**src/rtl/regfile_pkg.sv**
```systemverilog
// Shared constants and helpers for the multi-port register file.
package regfile_pkg;

  localparam int DEF_WIDTH = 32;
  localparam int DEF_DEPTH = 32;
  localparam int ZERO_IDX  = 0;

  function automatic int addr_w(input int depth);
    return (depth > 1) ? $clog2(depth) : 1;
  endfunction

  // Address is architecturally writable/trackable: in range and not the hardwired zero register.
  function automatic logic addr_ok(input int a, input int depth, input logic zero_reg);
    return (a < depth) && !(zero_reg && (a == ZERO_IDX));
  endfunction

endpackage

```
**src/rtl/regfile_scoreboard.sv**
```systemverilog
// Per-register busy bits: issue sets, writeback clears, set wins on the same address.
// REGFILE_BYPASS_EN: a same-cycle write to the read address masks its busy bit.
module regfile_scoreboard
  import regfile_pkg::*;
#(
  parameter int DEPTH    = DEF_DEPTH,
  parameter int NREAD    = 2,
  parameter int NWRITE   = 2,
  parameter int ZERO_REG = 1,
  parameter int AW       = addr_w(DEF_DEPTH)
) (
  input  logic                Clk,
  input  logic                Rst,
  input  logic [NWRITE-1:0]   WrOk,
  input  logic [NWRITE*AW-1:0] WrAddr,
  input  logic                IssueEn,
  input  logic [AW-1:0]       IssueRd,
  input  logic [NREAD*AW-1:0] RAddr,
  output logic [NREAD-1:0]    RBusy,
  output logic                AnyBusy
);

  logic [DEPTH-1:0] busy;
  logic [DEPTH-1:0] busy_nxt;
  logic             issue_ok;
  logic [AW-1:0]    ra;
  logic             b;

  assign issue_ok = IssueEn && addr_ok(int'(IssueRd), DEPTH, ZERO_REG != 0);

  always_comb begin
    busy_nxt = busy;
    for (int r = 0; r < DEPTH; r++) begin
      for (int j = 0; j < NWRITE; j++) begin
        if (WrOk[j] && (WrAddr[j*AW +: AW] == AW'(r))) busy_nxt[r] = 1'b0;
      end
      // A newly issued producer supersedes the result being written back.
      if (issue_ok && (IssueRd == AW'(r))) busy_nxt[r] = 1'b1;
    end
  end

  always_ff @(posedge Clk or posedge Rst) begin
    if (Rst) busy <= '0;
    else     busy <= busy_nxt;
  end

  always_comb begin
    RBusy = '0;
    ra    = '0;
    b     = 1'b0;
    for (int i = 0; i < NREAD; i++) begin
      ra = RAddr[i*AW +: AW];
      b  = 1'b0;
      for (int r = 0; r < DEPTH; r++) begin
        if (ra == AW'(r)) b = busy[r];
      end
`ifdef REGFILE_BYPASS_EN
      for (int j = 0; j < NWRITE; j++) begin
        if (WrOk[j] && (WrAddr[j*AW +: AW] == ra)) b = issue_ok && (IssueRd == ra);
      end
`endif
      RBusy[i] = b && !Rst;
    end
  end

  assign AnyBusy = (|busy) && !Rst;

endmodule

```
**src/rtl/regfile_mp.sv**
```systemverilog
// Parametrised multi-port register file with fixed write priority and busy scoreboard.
// REGFILE_BYPASS_EN: same-cycle write-to-read bypass on RData/RBusy.
module regfile_mp
  import regfile_pkg::*;
#(
  parameter int WIDTH    = DEF_WIDTH,
  parameter int DEPTH    = DEF_DEPTH,
  parameter int NREAD    = 2,
  parameter int NWRITE   = 2,
  parameter int ZERO_REG = 1,
  localparam int AW      = addr_w(DEPTH)
) (
  input  logic                    Clk,
  input  logic                    Rst,
  input  logic [NREAD*AW-1:0]     RAddr,
  output logic [NREAD*WIDTH-1:0]  RData,
  output logic [NREAD-1:0]        RBusy,
  input  logic [NWRITE-1:0]       WE,
  input  logic [NWRITE*AW-1:0]    WAddr,
  input  logic [NWRITE*WIDTH-1:0] WData,
  input  logic                    IssueEn,
  input  logic [AW-1:0]           IssueRd,
  output logic                    AnyBusy
);

  logic [WIDTH-1:0] mem    [DEPTH];
  logic [AW-1:0]    waddr  [NWRITE];
  logic [WIDTH-1:0] wdata  [NWRITE];
  logic [NWRITE-1:0] wr_ok;
  logic [AW-1:0]    raddr  [NREAD];
  logic [WIDTH-1:0] rd_v   [NREAD];

  always_comb begin
    wr_ok = '0;
    for (int j = 0; j < NWRITE; j++) begin
      waddr[j] = WAddr[j*AW +: AW];
      wdata[j] = WData[j*WIDTH +: WIDTH];
      wr_ok[j] = WE[j] && addr_ok(int'(waddr[j]), DEPTH, ZERO_REG != 0);
    end
  end

  // Ports are applied in ascending order so the highest-index writer lands last and wins.
  always_ff @(posedge Clk or posedge Rst) begin
    if (Rst) begin
      for (int r = 0; r < DEPTH; r++) mem[r] <= '0;
    end else begin
      for (int r = 0; r < DEPTH; r++) begin
        for (int j = 0; j < NWRITE; j++) begin
          if (wr_ok[j] && (waddr[j] == AW'(r))) mem[r] <= wdata[j];
        end
      end
    end
  end

  always_comb begin
    RData = '0;
    for (int i = 0; i < NREAD; i++) begin
      raddr[i] = RAddr[i*AW +: AW];
      rd_v[i]  = '0;
      for (int r = 0; r < DEPTH; r++) begin
        if (raddr[i] == AW'(r)) rd_v[i] = mem[r];
      end
`ifdef REGFILE_BYPASS_EN
      for (int j = 0; j < NWRITE; j++) begin
        if (wr_ok[j] && (waddr[j] == raddr[i])) rd_v[i] = wdata[j];
      end
`endif
      if (Rst) rd_v[i] = '0;
      RData[i*WIDTH +: WIDTH] = rd_v[i];
    end
  end

  regfile_scoreboard #(
    .DEPTH    (DEPTH),
    .NREAD    (NREAD),
    .NWRITE   (NWRITE),
    .ZERO_REG (ZERO_REG),
    .AW       (AW)
  ) u_sb (
    .Clk     (Clk),
    .Rst     (Rst),
    .WrOk    (wr_ok),
    .WrAddr  (WAddr),
    .IssueEn (IssueEn),
    .IssueRd (IssueRd),
    .RAddr   (RAddr),
    .RBusy   (RBusy),
    .AnyBusy (AnyBusy)
  );

endmodule

```
**config.mk**
```make
export PLATFORM = asap7
export DESIGN_NAME = regfile_mp
export DESIGN_NICKNAME = d
export VERILOG_FILES = /design/src/rtl/regfile_pkg.sv /design/src/rtl/regfile_scoreboard.sv /design/src/rtl/regfile_mp.sv
export SDC_FILE = /design/constraint.sdc
export NUM_CORES = 2
export LEC_CHECK = 0
export BUFFER_PORTS_ARGS = -buffer_cell BUFx2_ASAP7_75t_R
export CAP_MARGIN = 20
export CORE_ASPECT_RATIO = 1.2
export CORE_MARGIN = 1
export CORE_UTILIZATION = 43
export CORNER = BC
export CTS_CLUSTER_SIZE = 8
export DETAILED_ROUTE_END_ITERATION = 12
export GPL_TIMING_DRIVEN = 1
export HOLD_SLACK_MARGIN = 3.0
export PLACE_DENSITY = 0.7
export REMOVE_ABC_BUFFERS = 1
export SKIP_CTS_REPAIR_TIMING = 1
export SYNTH_ARGS = -nofsm -noshare
export SYNTH_HDL_FRONTEND = slang
export SYNTH_SLANG_ARGS = --single-unit
```
**constraint.sdc**
```tcl
# times in ps, capacitances in fF
create_clock -name Clk -period 4400 [get_ports Clk]
set_input_delay 1100 -clock Clk [delete_from_list [all_inputs] [get_ports Clk]]
set_output_delay 1100 -clock Clk [all_outputs]
set_load 2 [all_outputs]
```
**asap7_excerpts/config.mk**
```make
# Some lines of asap7/config.mk
# A value set with ?= is a default, which the design's own settings replace.
export DONT_USE_CELLS          = *x1p*_ASAP7* *xp*_ASAP7*
export DONT_USE_CELLS          += SDF* ICG*
export MIN_ROUTING_LAYER       ?= M2
export MIN_CLK_ROUTING_LAYER   ?= M4
export MAX_ROUTING_LAYER       ?= M7
```
**asap7_excerpts/tech.lef**
```lef
# Some lines of asap7/lef/asap7_tech_1x_201209.lef
LAYER M2
  TYPE ROUTING ;
  DIRECTION HORIZONTAL ;
  WIDTH 0.018 ;
  PITCH 0.045 0.036 ;
END M2
LAYER M3
  TYPE ROUTING ;
  DIRECTION VERTICAL ;
  PITCH 0.036 ;
  WIDTH 0.018 ;
END M3
LAYER M4
  TYPE ROUTING ;
  DIRECTION HORIZONTAL ;
  PITCH 0.048 ;
  WIDTH 0.024 ;
END M4
LAYER M5
  TYPE ROUTING ;
  DIRECTION VERTICAL ;
  PITCH 0.048 ;
  WIDTH 0.024 ;
END M5
LAYER M6
  TYPE ROUTING ;
  DIRECTION HORIZONTAL ;
  PITCH 0.064 ;
  WIDTH 0.032 ;
END M6
LAYER M7
  TYPE ROUTING ;
  DIRECTION VERTICAL ;
  PITCH 0.064 ;
  WIDTH 0.032 ;
  TYPE ROUTING ;
  DIRECTION VERTICAL ;
END M7
# Some lines of asap7/lef/asap7sc7p5t_28_R_1x_220121a.lef
SITE asap7sc7p5t
  CLASS CORE ;
  SIZE 0.054 BY 0.270 ;
END asap7sc7p5t
```
**asap7_excerpts/setRC.tcl**
```tcl
# Some lines of asap7/setRC.tcl
# kohm/um and fF/um, for estimates until the routed wires are extracted.
set_layer_rc -layer M2 -resistance 4.62311E-02 -capacitance 1.84542E-01
set_layer_rc -layer M3 -resistance 3.63251E-02 -capacitance 1.53955E-01
set_layer_rc -layer M4 -resistance 2.03083E-02 -capacitance 1.89434E-01
set_layer_rc -layer M5 -resistance 1.93005E-02 -capacitance 1.71593E-01
set_layer_rc -layer M6 -resistance 1.18619E-02 -capacitance 1.76146E-01
set_layer_rc -layer M7 -resistance 1.25311E-02 -capacitance 1.47030E-01
set_wire_rc -signal -resistance 3.23151E-02 -capacitance 1.73323E-01
set_wire_rc -clock -resistance 5.13971E-02 -capacitance 1.44549E-01
```
**asap7_excerpts/cells.lib**
```liberty
/* Excerpt of the cell library that the flow read, with its values unchanged. It holds, for a
   selection of cell families, the type with the most total area after synthesis. Some cells of the
   worst setup path after synthesis are included. Delay tables are given for some arcs of that path.
   Where several tables fit an arc's edges, the slowest sets its delay; tables that set no delay on
   this path are left out. The other tables are samples, cut to their first index points. All files
   have the units and conditions of the first. Everything else is left out. */
/* asap7/lib/NLDM/asap7sc7p5t_AO_RVT_FF_nldm_211120.lib.gz */
library (asap7sc7p5t_AO_RVT_FF_nldm_211120) {
  delay_model : table_lookup;
  capacitive_load_unit (1,ff);
  leakage_power_unit : "1pW";
  time_unit : "1ps";
  voltage_unit : "1V";
  nom_temperature : 0;
  nom_voltage : 0.77;
  operating_conditions (PVT_0P77V_0C) {
    process : 1;
    temperature : 0;
    voltage : 0.77;
  }
  lu_table_template (delay_template_7x7_x1) {
    variable_1 : input_net_transition;
    variable_2 : total_output_net_capacitance;
  }
  power_lut_template (power_template_7x7_x1) {
    variable_1 : input_transition_time;
    variable_2 : total_output_net_capacitance;
  }
  cell (AO21x1_ASAP7_75t_R) {
    area : 0.08748;
    leakage_power () {
      value : 82.0151;
    }
    pin (Y) {
      direction : output;
      function : "(A1 * A2) + (B)";
      max_capacitance : 46.08;
      internal_power () {
        related_pin : "B";
        when : "(!A1 * !A2)";
        rise_power (power_template_7x7_x1) {
          index_1 ("5, 10, 20");
          index_2 ("0.72, 1.44, 2.88");
          values ( \
            "0.124563, 0.130423, 0.135505", \
            "0.118582, 0.123404, 0.128664", \
            "0.11508, 0.119451, 0.125006" \
          );
        }
      }
    }
    pin (A1) {
      direction : input;
      capacitance : 0.620008;
      rise_capacitance : 0.620008;
      fall_capacitance : 0.611597;
    }
    pin (A2) {
      direction : input;
      capacitance : 0.634173;
      rise_capacitance : 0.634173;
      fall_capacitance : 0.634001;
    }
    pin (B) {
      direction : input;
      capacitance : 0.634463;
      rise_capacitance : 0.626818;
      fall_capacitance : 0.634463;
    }
  }
  cell (AO221x1_ASAP7_75t_R) {
    area : 0.1458;
    pin (Y) {
      direction : output;
      function : "(A1 * A2) + (B1 * B2) + (C)";
      max_capacitance : 46.08;
      timing () {
        related_pin : "C";
        timing_sense : positive_unate;
        timing_type : combinational;
        when : "(A1 * !A2 * !B1 * !B2)";
        cell_rise (delay_template_7x7_x1) {
          index_1 ("5, 10, 20, 40, 80, 160, 320");
          index_2 ("0.72, 1.44, 2.88, 5.76, 11.52, 23.04, 46.08");
          values ( \
            "13.4807, 15.7211, 19.7444, 27.4206, 42.5689, 72.7625, 133.066", \
            "15.1117, 17.3482, 21.3707, 29.0675, 44.1842, 74.401, 134.704", \
            "17.8943, 20.1265, 24.1616, 31.8582, 47.0046, 77.2128, 137.52", \
            "21.8654, 24.1632, 28.2528, 36.0039, 51.1448, 81.3528, 141.668", \
            "27.0919, 29.5094, 33.659, 41.4184, 56.6382, 86.8842, 147.215", \
            "33.73, 36.3483, 40.6917, 48.4312, 63.6048, 93.8714, 154.247", \
            "41.6837, 44.7089, 49.4187, 57.4, 72.5969, 102.829, 163.633" \
          );
        }
      }
    }
    pin (A1) {
      direction : input;
      capacitance : 0.524398;
      rise_capacitance : 0.51688;
      fall_capacitance : 0.524398;
    }
    pin (A2) {
      direction : input;
      capacitance : 0.490212;
      rise_capacitance : 0.487368;
      fall_capacitance : 0.490212;
    }
    pin (B1) {
      direction : input;
      capacitance : 0.570435;
      rise_capacitance : 0.570421;
      fall_capacitance : 0.570435;
    }
    pin (B2) {
      direction : input;
      capacitance : 0.537586;
      rise_capacitance : 0.537586;
      fall_capacitance : 0.532511;
    }
    pin (C) {
      direction : input;
      capacitance : 0.534412;
      rise_capacitance : 0.526688;
      fall_capacitance : 0.534412;
    }
  }
}
/* asap7/lib/NLDM/asap7sc7p5t_INVBUF_RVT_FF_nldm_220122.lib.gz */
library (asap7sc7p5t_INVBUF_RVT_FF_nldm_211120) {
  lu_table_template (delay_template_7x7_x1) {
    variable_1 : input_net_transition;
    variable_2 : total_output_net_capacitance;
  }
  cell (INVx1_ASAP7_75t_R) {
    area : 0.04374;
    pin (Y) {
      direction : output;
      function : "!A";
      max_capacitance : 46.08;
      timing () {
        related_pin : "A";
        timing_sense : negative_unate;
        timing_type : combinational;
        cell_fall (delay_template_7x7_x1) {
          index_1 ("5, 10, 20, 40, 80, 160, 320");
          index_2 ("0.72, 1.44, 2.88, 5.76, 11.52, 23.04, 46.08");
          values ( \
            "4.69356, 6.37879, 9.72935, 16.3992, 29.7051, 56.2699, 109.458", \
            "5.91043, 7.93671, 11.3697, 17.9746, 31.2557, 57.8164, 110.967", \
            "7.4414, 10.1602, 14.3589, 21.2492, 34.4354, 61.0358, 114.182", \
            "9.35102, 13.0167, 18.6943, 27.2499, 40.9069, 67.4718, 120.526", \
            "11.6061, 16.525, 24.021, 35.6269, 53.035, 80.1167, 133.667", \
            "14.0438, 20.6049, 30.6629, 45.8437, 69.4384, 104.651, 159.314", \
            "15.9662, 24.7547, 38.2493, 58.9832, 90.5531, 137.12, 207.424" \
          );
        }
      }
    }
    pin (A) {
      direction : input;
      capacitance : 0.683716;
      rise_capacitance : 0.683678;
      fall_capacitance : 0.683716;
    }
  }
}
/* asap7/lib/NLDM/asap7sc7p5t_OA_RVT_FF_nldm_211120.lib.gz */
library (asap7sc7p5t_OA_RVT_FF_nldm_211120) {
  lu_table_template (delay_template_7x7_x1) {
    variable_1 : input_net_transition;
    variable_2 : total_output_net_capacitance;
  }
  cell (OAI22x1_ASAP7_75t_R) {
    area : 0.1458;
    pin (Y) {
      direction : output;
      function : "(!A1 * !A2) + (!B1 * !B2)";
      max_capacitance : 46.08;
      timing () {
        related_pin : "A2";
        timing_sense : negative_unate;
        timing_type : combinational;
        when : "(!A1 * B1 * !B2)";
        cell_fall (delay_template_7x7_x1) {
          index_1 ("5, 10, 20, 40, 80, 160, 320");
          index_2 ("0.72, 1.44, 2.88, 5.76, 11.52, 23.04, 46.08");
          values ( \
            "6.94884, 8.45835, 11.4301, 17.2277, 28.698, 51.6401, 97.4793", \
            "8.39752, 9.91296, 12.8693, 18.6611, 30.1888, 53.0798, 98.9272", \
            "10.3828, 12.3343, 15.8178, 21.7465, 33.1415, 56.0257, 101.883", \
            "12.8681, 15.4602, 20.0314, 27.3704, 39.3504, 62.3949, 108.431", \
            "15.8736, 19.3218, 25.2681, 34.9945, 50.2744, 74.7643, 120.684", \
            "19.3612, 23.8672, 31.6889, 44.4085, 64.6832, 96.3763, 145.72", \
            "22.835, 28.8255, 38.9396, 55.7316, 82.7521, 124.546, 187.809" \
          );
        }
      }
    }
    pin (A1) {
      direction : input;
      capacitance : 1.19764;
      rise_capacitance : 1.18129;
      fall_capacitance : 1.19764;
    }
    pin (A2) {
      direction : input;
      capacitance : 1.33519;
      rise_capacitance : 1.33519;
      fall_capacitance : 1.33423;
    }
    pin (B1) {
      direction : input;
      capacitance : 1.10439;
      rise_capacitance : 1.10301;
      fall_capacitance : 1.10439;
    }
    pin (B2) {
      direction : input;
      capacitance : 1.24926;
      rise_capacitance : 1.24926;
      fall_capacitance : 1.23281;
    }
  }
}
/* asap7/lib/NLDM/asap7sc7p5t_SIMPLE_RVT_FF_nldm_211120.lib.gz */
library (asap7sc7p5t_SIMPLE_RVT_FF_nldm_250407) {
  cell (NOR2x1_ASAP7_75t_R) {
    area : 0.08748;
    cell_leakage_power : 45.8729;
    leakage_power () {
      value : 45.8729;
    }
    pin (Y) {
      direction : output;
      function : "(!A * !B)";
      max_capacitance : 46.08;
    }
    pin (A) {
      direction : input;
      capacitance : 1.08944;
      rise_capacitance : 1.05275;
      fall_capacitance : 1.08944;
    }
    pin (B) {
      direction : input;
      capacitance : 1.10419;
      rise_capacitance : 1.10419;
      fall_capacitance : 1.10223;
    }
  }
}
/* asap7/lib/NLDM/asap7sc7p5t_SEQ_RVT_FF_nldm_220123.lib */
library (asap7sc7p5t_SEQ_RVT_FF_nldm_220123) {
  power_lut_template (passive_power_template_7x1) {
    variable_1 : input_transition_time;
  }
  cell (DFFASRHQNx1_ASAP7_75t_R) {
    area : 0.37908;
    leakage_power () {
      value : 190.671;
    }
    pin (QN) {
      direction : output;
      function : "IQN";
      max_capacitance : 46.08;
    }
    pin (CLK) {
      direction : input;
      capacitance : 0.503152;
      rise_capacitance : 0.503152;
      fall_capacitance : 0.502958;
      internal_power () {
        when : "(!D * !RESETN * !SETN * !QN)";
        rise_power (passive_power_template_7x1) {
          index_1 ("5, 10, 20");
          values ( \
            "0.3345, 0.32966, 0.324972" \
          );
        }
      }
    }
    pin (D) {
      direction : input;
      capacitance : 0.623429;
      rise_capacitance : 0.623429;
      fall_capacitance : 0.620511;
    }
    pin (RESETN) {
      direction : input;
      capacitance : 0.802909;
      rise_capacitance : 0.802909;
      fall_capacitance : 0.800303;
    }
    pin (SETN) {
      direction : input;
      capacitance : 1.16446;
      rise_capacitance : 1.16211;
      fall_capacitance : 1.16446;
    }
    ff (IQN,IQNN) {
      clear : "!SETN";
      clocked_on : "CLK";
      next_state : "!D";
      preset : "!RESETN";
    }
  }
}
```
# The excerpt's cells in the synthesized netlist
# synth_cell_usage
cell_type	count	area_um2
DFFASRHQNx1	1023	387.799
AO21x1	2195	192.019
NOR2x1	999	87.393
AO221x1	168	24.494
OAI22x1	32	4.666
INVx1	90	3.937
types not in the excerpt (30)	3686	358.289
all cells	8193	1058.595

# Worst setup path after synthesis, arc by arc
# Ideal clock, no wire load.
# synth_path_start
kind	input port to output port
port_arrival_ps	1100.0
# synth_path_arcs
cell_type	pins	edge_in_out	input_slew_ps	fanout	output_load_fF	cell_delay_ps	t_out_ps
INVx1	A to Y	rise to fall	0.0	1024	819.76	1895.2	2995.2
NAND2x1	A to Y	fall to rise	3991.0	2	1.05	415.3	3410.5
AO221x1	C to Y	rise to rise	396.9	1	0.53	44.6	3455.2
AO221x1	C to Y	rise to rise	14.1	1	1.34	18.2	3473.4
OAI22x1	A2 to Y	rise to fall	13.4	1	2.00	11.9	3485.3
# synth_capture
t_arrival_ps	3485.3
required_ps	3300.0
path_slack_ps	-185.3

==> impl_metrics.ini <==
[die]
rows = 201
io_pins = 161
initial_core_util_pct = 43.1
die_area_um2 = 2670
die_h_um = 56.4
core_area_um2 = 2460
die_w_um = 47.3

[run_status]
violations = slew limit
outcome = complete, but fails checks

[critical_path]
path_cells = BUFx2, INVx1, AND3x1, AND2x2, AO32x1, OR3x1, AND3x1, OA222x2, AND3x1, OA21x2, OA222x2, AND4x1, NOR2x1, BUFx2
r2r-end = mem[504]
cp_data_arrival_time_ps = 1627
cp_max_fo = 35
cp-start-kind = input pin
r2r_setup_slack_ps = 4286
path_buf_inv = 3
timing.rr.start = mem[504]
critPathMaxStageDelay_ps = 80
reg2reg_depth = 3
cp_slowest_cell = INVx1
critPathRequiredTime_ps = 3300
cpLargestDelayFamily = simple AND/OR/NAND/NOR gates
cpMostUsedCell = AND3x1
critical_path_class = in2out
end_kind = output pin

[final_layout]
fin_nets = 8788
drive_above_1_share_pct = 22.6
area_growth_pct = 7.57
layoutNonFillerInstCount = 9199
postLayoutCoreUtil_pct = 46.4
diodes = 0

[synth]
synth_flop_cell = DFFASRHQNx1
syn_inst = 8193
synth.ff_latch_count = 1023
synth.top_cell.area_share_pct = 36.6
synth_fa_ha_area_share_pct = 0
synth_xor_area_share_pct = 0
synth_comb_area_leader = compound AO/OA/AOI/OAI gates
synth_seq_area_share_pct = 36.6
synth_common_cells = AO21x1 (2195), DFFASRHQNx1 (1023), NOR2x1 (999)
synth_compound_area_share_pct = 35.6
ys_warn_count = 1
synth.most_common_cell = AO21x1
ys_types = 36
synth.avg_cell_area_um2 = 0.129
yosys.area.top_type = DFFASRHQNx1
synthArstFlopShare_pct = 100
syn_area_um2 = 1060
synth_simple_gate_area_share_pct = 20.7
synth.area.top_cells = DFFASRHQNx1 (37%), AO21x1 (18%), NOR2x1 (8.3%)

[detailed_routing]
drtAntennaViolNets = 0
firstDrtPassIters = 6
wl_per_cell_um = 4.08
vias = 93700
routed_via_density = 10.2
drc = 0
drtIter0Drc = 3257
routed_wl_um = 37500

[grt]
first_global_vias = 76800
grt_pass1_wl_um = 52100
grt_usage_pct = 16.1
grt_max_degree = 112
grt_overflow = 0

[clocking]
worstSkewPairLatency_ps = 93
cts_sinks = 1023
cts_root_buffer = BUFx16f
cts_made_buffers = 153
clkTransAtPathRegs_ps = 8
cts_tree = done
clockBufferDepth = 4
ctsHtreeMaxLevel = 4

[sta]
slew_headroom_pct = -18.3
post-route-min-period_ps = 2727
fin_tns_setup_ps = 0
maxSlewViolCount = 56
worst_slew_pin_slew_ps = 379
finalHoldViolations = 0
rsz0062_at_grt = no
timing.fmax_ghz = 0.367
fin_skew_ps = 0
setup_viol = 0
fin_crit_sh_pct = 62.0

[power_and_ir_drop]
p_leak_nw = 614
vdd_drop_max_uv = 632
powerDensity_nw_per_um2 = 1340

[place]
post-dp-hpwl_um = 24700
portBuffers = 160
dpl.cell_count = 9040
place.gp.congestion = 0.659

[min_path]
hold_path_class = reg2reg
hold_end = u_sb.busy[27]
worstHoldPathCells = 1
worstHoldStart = u_sb.busy[27]

[flow_run]
cap_violations = 0
## per-stage QoR
| stage | setup WS (ps) | cell area [um^2] | total power [mW] | hold slack, ps |
|---|---|---|---|---|
| after CTS | 1698 | 1140 | 1.52 | 43.8 |
| after global placement | 1708 | 1070 | 0.897 | 43.4 |
| after detailed placement | 1698 | 1070 | 0.902 | 43.5 |
| after global routing | 1678 | 1140 | 1.55 | 45.2 |
| after floorplan | -185 | 1030 | 0.862 | 40.7 |
| final | 1673 | 1140 | 1.53 | 44.4 |
## sequential cells by signal, indices dropped and copies added (netlist names)
register   flops
mem          992
u_sb.busy     31
## power by group
part | switching [mW] | leakage [nW] | internal, mW
combinational | 0.150 | 425 | 0.182
sequential | 0.116 | 120 | 0.463
clock | 0.167 | 68.7 | 0.452
total | 0.433 | 614 | 1.10
## routing by layer
| metal | wire length, um | vias to the layer above | global-route usage, % |
|---|---|---|---|
| M7 | 64 | - | 0.226 |
| M3 | 18900 | 11000 | 34.5 |
| M6 | 13 | 22 | 0.0208 |
| M5 | 1720 | 35 | 4.55 |
| M1 | - | 29800 | - |
| M2 | 10400 | 51500 | 34.2 |
| M4 | 6360 | 1399 | 4.97 |
## how the worst max path moves through the flow
stage	start	to	slack [ps]	cells after the start
CTS	RAddr[7]	RData[62]	1698	12
floorplan	Rst	RData[20]	-185	5
global route	RAddr[7]	RData[58]	1678	11
detailed placement	RAddr[7]	RData[62]	1698	12
global placement	RAddr[7]	RData[58]	1708	11
finish	RAddr[9]	RData[61]	1673	14
## worst register-to-register path: stages, from the launching register on
cell and delay [ps]:
DFFASRHQNx1 51, OA211x2 27, INVx1 8, OA21x2 16
## kinds of logic (layout without fill, tap and decap cells)
logic type / Yosys count / count (layout)
and+or+nand+nor: 2486 / 2486
other: 1 / 1023
buffers and inverters: 1059 / 540
DFF: 1023 / 1023
AOI/OAI and AO/OA: 3624 / 3624
## area by class of cell
type | count | area [um^2]
Sequential cell | 1023 | 388
Tap cell | 503 | 14.7
Clock inverter | 1 | 0.146
Tie cell | 1023 | 44.7
Clock buffer | 156 | 65.9
Multi-Input combinational cell | 6110 | 597
Inverter | 91 | 4.02
Fill cell | 11700 | 1320
Timing Repair Buffer | 292 | 24.6
## cell usage in the layout, fill, tap and decap left out, types with 6 or more instances in the layout
master,instances
BUFx2,161
OR4x1,54
AO221x1,168
OAI22x1,32
OR5x1,6
OR2x2,55
AO22x1,42
AOI221x1,7
OA222x2,138
OR3x1,69
DFFASRHQNx1,1023
AND4x1,36
AO21x1,2184
AOI21x1,31
NAND2x1,113
BUFx6f,11
AO222x2,44
BUFx16f,19
BUFx3,117
AO32x1,120
NOR2x1,998
BUFx24,138
AND3x1,729
AO32x2,19
OA211x2,219
AO21x2,11
TIEHIx1,1023
OA22x2,199
INVx1,89
AND2x2,410
OA21x2,402
Power figures use the tool's default switching activity.
